$ cat src/rtl/register_tree_pkg.sv
// Shared helpers for the register max-heap: seed values and child indexing.
// Latency: n/a (pure functions, elaborated or evaluated combinationally).
// Backpressure: n/a.
package register_tree_pkg;

    // Reset value of node idx for a queue seeded with qsize entries:
    // a descending ramp (qsize*10 down to 0), zero beyond the seeded range.
    function automatic int seed_value(input int idx, input int qsize);
        return (idx <= qsize) ? (qsize - idx) * 10 : 0;
    endfunction

    function automatic int left_child(input int idx);
        return 2 * idx + 1;
    endfunction

    function automatic int right_child(input int idx);
        return 2 * idx + 2;
    endfunction

endpackage

$ cat src/rtl/register_tree_cmp.sv
// Compare one parent against its two children for a sift-down step.
// Latency: combinational, zero cycles.
// Backpressure: none.
//
// Ports: parent/left/right node values in; sel_right picks the larger child
// (left wins ties); swap is set when that child is strictly above the parent.
module register_tree_cmp #(
    parameter int DATA_WIDTH = 32
) (
    input  logic [DATA_WIDTH-1:0] parent,
    input  logic [DATA_WIDTH-1:0] left,
    input  logic [DATA_WIDTH-1:0] right,
    output logic                  sel_right,
    output logic                  swap
);

    logic [DATA_WIDTH-1:0] child;

    always_comb begin
        sel_right = (left < right);
        child     = sel_right ? right : left;
        swap      = (child > parent);
    end

endmodule

$ cat src/rtl/register_tree_core.sv
// Flat-register binary max-heap with a replace-top operation; root on o_data.
// Latency: o_data = i_data one edge after request, true max one edge later; heap settled after TREE_DEPTH edges.
// Backpressure: none; requests arriving while a sift is in progress are dropped.
//
// Ports: CLK, RSTn (async active-low), i_replace/i_data (replace-top request
// and value), o_data (current root, registered).
module register_tree_core
    import register_tree_pkg::*;
#(
    parameter int QUEUE_SIZE = 8,
    parameter int DATA_WIDTH = 32
) (
    input  logic                  CLK,
    input  logic                  RSTn,
    input  logic                  i_replace,
    input  logic [DATA_WIDTH-1:0] i_data,
    output logic [DATA_WIDTH-1:0] o_data
);

    localparam int TREE_DEPTH   = $clog2(QUEUE_SIZE + 1);
    localparam int NODES_NEEDED = 2 ** TREE_DEPTH - 1;
    localparam int COMP_COUNT   = NODES_NEEDED / 2;
    localparam int POS_W        = (NODES_NEEDED > 1) ? $clog2(NODES_NEEDED) : 1;
    localparam int LVL_W        = (TREE_DEPTH > 1) ? $clog2(TREE_DEPTH) : 1;
    localparam logic [LVL_W-1:0] LAST_LVL = LVL_W'(TREE_DEPTH - 2);

    logic [DATA_WIDTH-1:0] node [NODES_NEEDED];
    logic                  busy;
    logic [POS_W-1:0]      pos;
    logic [LVL_W-1:0]      level;

    logic [POS_W-1:0]      l_idx;
    logic [POS_W-1:0]      r_idx;
    logic [POS_W-1:0]      c_idx;
    logic                  sel_right;
    logic                  swap;

    // Child indices are only meaningful while pos is a parent; once the sift
    // has walked onto a leaf they are parked at 0 so the array is never
    // indexed out of range.
    always_comb begin
        l_idx = '0;
        r_idx = '0;
        if (int'(pos) < COMP_COUNT) begin
            l_idx = POS_W'(left_child(int'(pos)));
            r_idx = POS_W'(right_child(int'(pos)));
        end
        c_idx = sel_right ? r_idx : l_idx;
    end

    // One comparator shared across levels, steered by the current position.
    register_tree_cmp #(
        .DATA_WIDTH (DATA_WIDTH)
    ) u_cmp (
        .parent    (node[pos]),
        .left      (node[l_idx]),
        .right     (node[r_idx]),
        .sel_right (sel_right),
        .swap      (swap)
    );

    always_ff @(posedge CLK or negedge RSTn) begin
        if (!RSTn) begin
            for (int i = 0; i < NODES_NEEDED; i++) begin
                node[i] <= DATA_WIDTH'(seed_value(i, QUEUE_SIZE));
            end
            busy  <= 1'b0;
            pos   <= '0;
            level <= '0;
        end else if (!busy) begin
            if (i_replace) begin
                node[0] <= i_data;
                busy    <= 1'b1;
                pos     <= '0;
                level   <= '0;
            end
        end else begin
            if (swap) begin
                node[pos]   <= node[c_idx];
                node[c_idx] <= node[pos];
                pos         <= c_idx;
            end
            // Stop early when the heap order already holds, and always after
            // the last parent level since there is nothing below it.
            if (!swap || level == LAST_LVL) begin
                busy <= 1'b0;
            end else begin
                level <= level + 1'b1;
            end
        end
    end

    assign o_data = node[0];

endmodule

$ cat config.mk
export PLATFORM = ihp-sg13g2
export DESIGN_NAME = register_tree_core
export DESIGN_NICKNAME = d
export VERILOG_FILES = /design/src/rtl/register_tree_pkg.sv /design/src/rtl/register_tree_cmp.sv /design/src/rtl/register_tree_core.sv
export SDC_FILE = /design/constraint.sdc
export NUM_CORES = 2
export LEC_CHECK = 0
export ABC_CLOCK_PERIOD_IN_PS = 5990
export BUFFER_PORTS_ARGS = -buffer_cell sg13g2_buf_4
export CAP_MARGIN = 20
export CORE_MARGIN = 35
export CORE_UTILIZATION = 40
export DETAILED_ROUTE_END_ITERATION = 10
export HOLD_SLACK_MARGIN = 0.02
export PLACE_DENSITY_LB_ADDON = 0.25
export SLEW_MARGIN = 20
export SYNTH_ARGS = -nofsm -noshare
export SYNTH_HDL_FRONTEND = slang
export SYNTH_SLANG_ARGS = --single-unit
export TNS_END_PERCENT = 30
$ cat constraint.sdc
create_clock -name CLK -period 5.99 [get_ports CLK]
set_clock_uncertainty 0.1 [all_clocks]
set_input_delay 0.599 -clock CLK [delete_from_list [all_inputs] [get_ports CLK]]
set_output_delay 0.599 -clock CLK [all_outputs]
set_load 0.1 [all_outputs]
==> reports/qor.yml <==
ioPinCount: 67
critPathLaunchType: "register"
hold_buffers: 0
r2r_cells: 26
pre_cts_slack_ps: 74.4
cts_buffer_depth: 3
period_minus_slack_ps: 5740
place_inst: 4628
cts_sinks: 487
crit_path_end_kind: "register"
gr-usage-all-layers: 0.130
cts.clk_slew.worst_paths_ps: 30
ys_top_cells_by_area: "dfrbpq_1 (35%), o21ai_1 (13%), a22oi_1 (10%)"
wl_mm: 241
path_class: "register to register"
viasPerCell: 8.56
hold_viol: 0
drc: 0
drive_above_1_share: 0.0600
gp_congestion: 0.582
ys_types: 37
reg2reg_slack_ps: 250
fin_crit_sh: 0.958
synth_seq_cells: 487
setup_viol: 0
slew_headroom: 0.607
drv_cap: 0
first_global_vias: 37208
failed_checks: "fanout limit"
grt_antenna_before_repair: 1
min_from: "node[248]"
clk_latency_ps: 350
cp.required_ps: 5970
cts_root_buf: "buf_16"
hpwl_mm: 186
critPathMaxFanout: 8
cts_tree: "done"
final-max-slew-violation-count: 0
diodes: 0
holdWs_ps: 198
netlist_area_um2: 67800
wl_per_cell_um: 51.2
die_area_um2: 232000
h-tree-depth: 4
seq_area_frac_synth: 0.352
cp.arrival_ps: 5720
holdCritPathClass: "register to register"
numPortBuffers: 66
drtAntennaViolNets: 0
core_area_um2: 168000
worst_pin_slew_ps: 985
n_tap_cell: 0
synth_fp_nets: 4441
cts-buffers-inserted: 78
postSynthCellCount: 4406
first_pass_iters: 7
min_to: "node[248]"
fmax_mhz: 174
gr-total-overflow: 0
fp.dieW_um: 482
whs_path_depth: 2
tns_ps: 0
die-height_um: 482
grt_max_degree: 17
fillers: 10530
drt_iter0_drc: 4589
yosysWarnings: 1
placementRows: 108
final_cell_count_no_fill: 4718
via_count: 40381
r2r_start: "pos[3]"
synth_top_cell_by_area: "dfrbpq_1"
areaGrowthSynthToFinish_pct: 2.45
r2r-end: "pos[0]"
synth_top_area_share: 0.352
drv_fanout: 1
finalWorstSetupSlack_ps: 249
grt_pass1_wl_mm: 331
start_util: 0.404
status: "complete, but fails checks"
nNetsFinal: 4751
postSynthAreaPerCell_um2: 15.4
worst max-delay path, cell delays in order (launching register included):
cell	delay, ps
dfrbpq_1	290
buf_1	190
nor2_2	290
buf_2	270
buf_1	300
a22oi_1	230
o21ai_1	270
xor2_1	130
nor4_2	240
and4_1	290
nand2_2	80
o21ai_1	280
buf_2	220
buf_1	190
nor4_1	90
nor4_2	170
nand4_1	190
a221oi_1	190
nand4_1	190
nand3_1	110
o21ai_1	90
buf_2	110
buf_8	100
buf_8	80
buf_1	140
buf_1	190
o21ai_1	430
metrics by stage:
step	area (um^2)	util
after detailed placement	65700	0.391
after global routing	69400	0.413
final	69400	0.413
after floorplan	67800	-
after CTS	69400	0.413
after global placement	65700	0.391
kinds of logic (layout without fill, tap and decap cells):
kind of cell | count (synthesis) | count (layout) | synth area share
XOR/XNOR | 20 | 20 | 0.00428
flip-flops | 487 | 487 | 0.352
AO/OA/AOI/OAI | 2010 | 2010 | 0.302
buffers and inverters | 836 | 1148 | 0.154
multiplexers | 181 | 181 | 0.0741
AND/OR/NAND/NOR | 872 | 872 | 0.114
worst max-delay path by stage:
stage,start,endpoint,slack (ps),cells after the start
after floorplan,pos[0],node[44],2500,30
after global placement,pos[3],pos[0],-50,26
after detailed placement,pos[3],pos[0],70,26
after CTS,pos[1],pos[0],70,26
after global routing,pos[2],pos[0],-10,26
final,pos[3],pos[0],250,26
cells in the mapped netlist:
cell	n
o21ai_1	956
a22oi_1	622
dfrbpq_1	487
buf_1	340
nor2_1	231
a21oi_1	188
nand2_1	182
buf_2	150
a21o_1	127
a221oi_1	113
buf_4	106
inv_1	97
mux2_1	94
mux4_1	87
buf_8	85
and2_1	80
or2_1	63
buf_16	56
nand2b_1	47
nand4_1	40
nand3_1	37
nor3_1	36
nor2b_1	35
nor4_1	31
or4_1	16
nor2_2	15
xnor2_1	15
nand3b_1	14
and3_1	11
or3_1	11
and4_1	7
nor2b_2	7
nor4_2	7
xor2_1	5
a21oi_2	4
inv_2	2
nand2_2	2
layout make-up:
class                   instances  area (um^2)  area share
inverters                      99          543     0.00781
multi-input cells            3083        33500       0.482
flip-flops and latches        487        23900       0.344
clock inverters                 1         5.44   0.0000784
repair buffers                967         7880       0.114
clock buffers                  81         3670      0.0529
repair_timing:
action,in CTS,in global routing
setup buffers,0,8
gates resized for setup,1,3
pin swaps,0,4
endpoints found under the setup margin,1,197
layout by cell type, fill, tap and decap left out, drive strengths merged:
cell and n:
a21o 127, a21oi 192, a221oi 113, a22oi 622
and2 80, and3 11, and4 7, buf 1048
dfrbpq 487, inv 100, mux2 94, mux4 87
nand2 184, nand2b 47, nand3 37, nand3b 14
nand4 40, nor2 246, nor2b 42, nor3 36
nor4 38, o21ai 956, or2 63, or3 11
or4 16, xnor2 15, xor2 5
layer usage:
layer,global-route usage,routed length (um)
Metal2,0.287,96300
Metal3,0.218,112000
Metal5,0.00329,2840
Metal4,0.0184,30400
flip-flops by register name, indices dropped and copies added, names as in the netlist:
signal / flops
pos: 4
busy: 1
node: 448
level: 2
o_data: 32
Power is not shown: default switching activity piles up to over one toggle a cycle in this logic, so the estimate is an artifact.
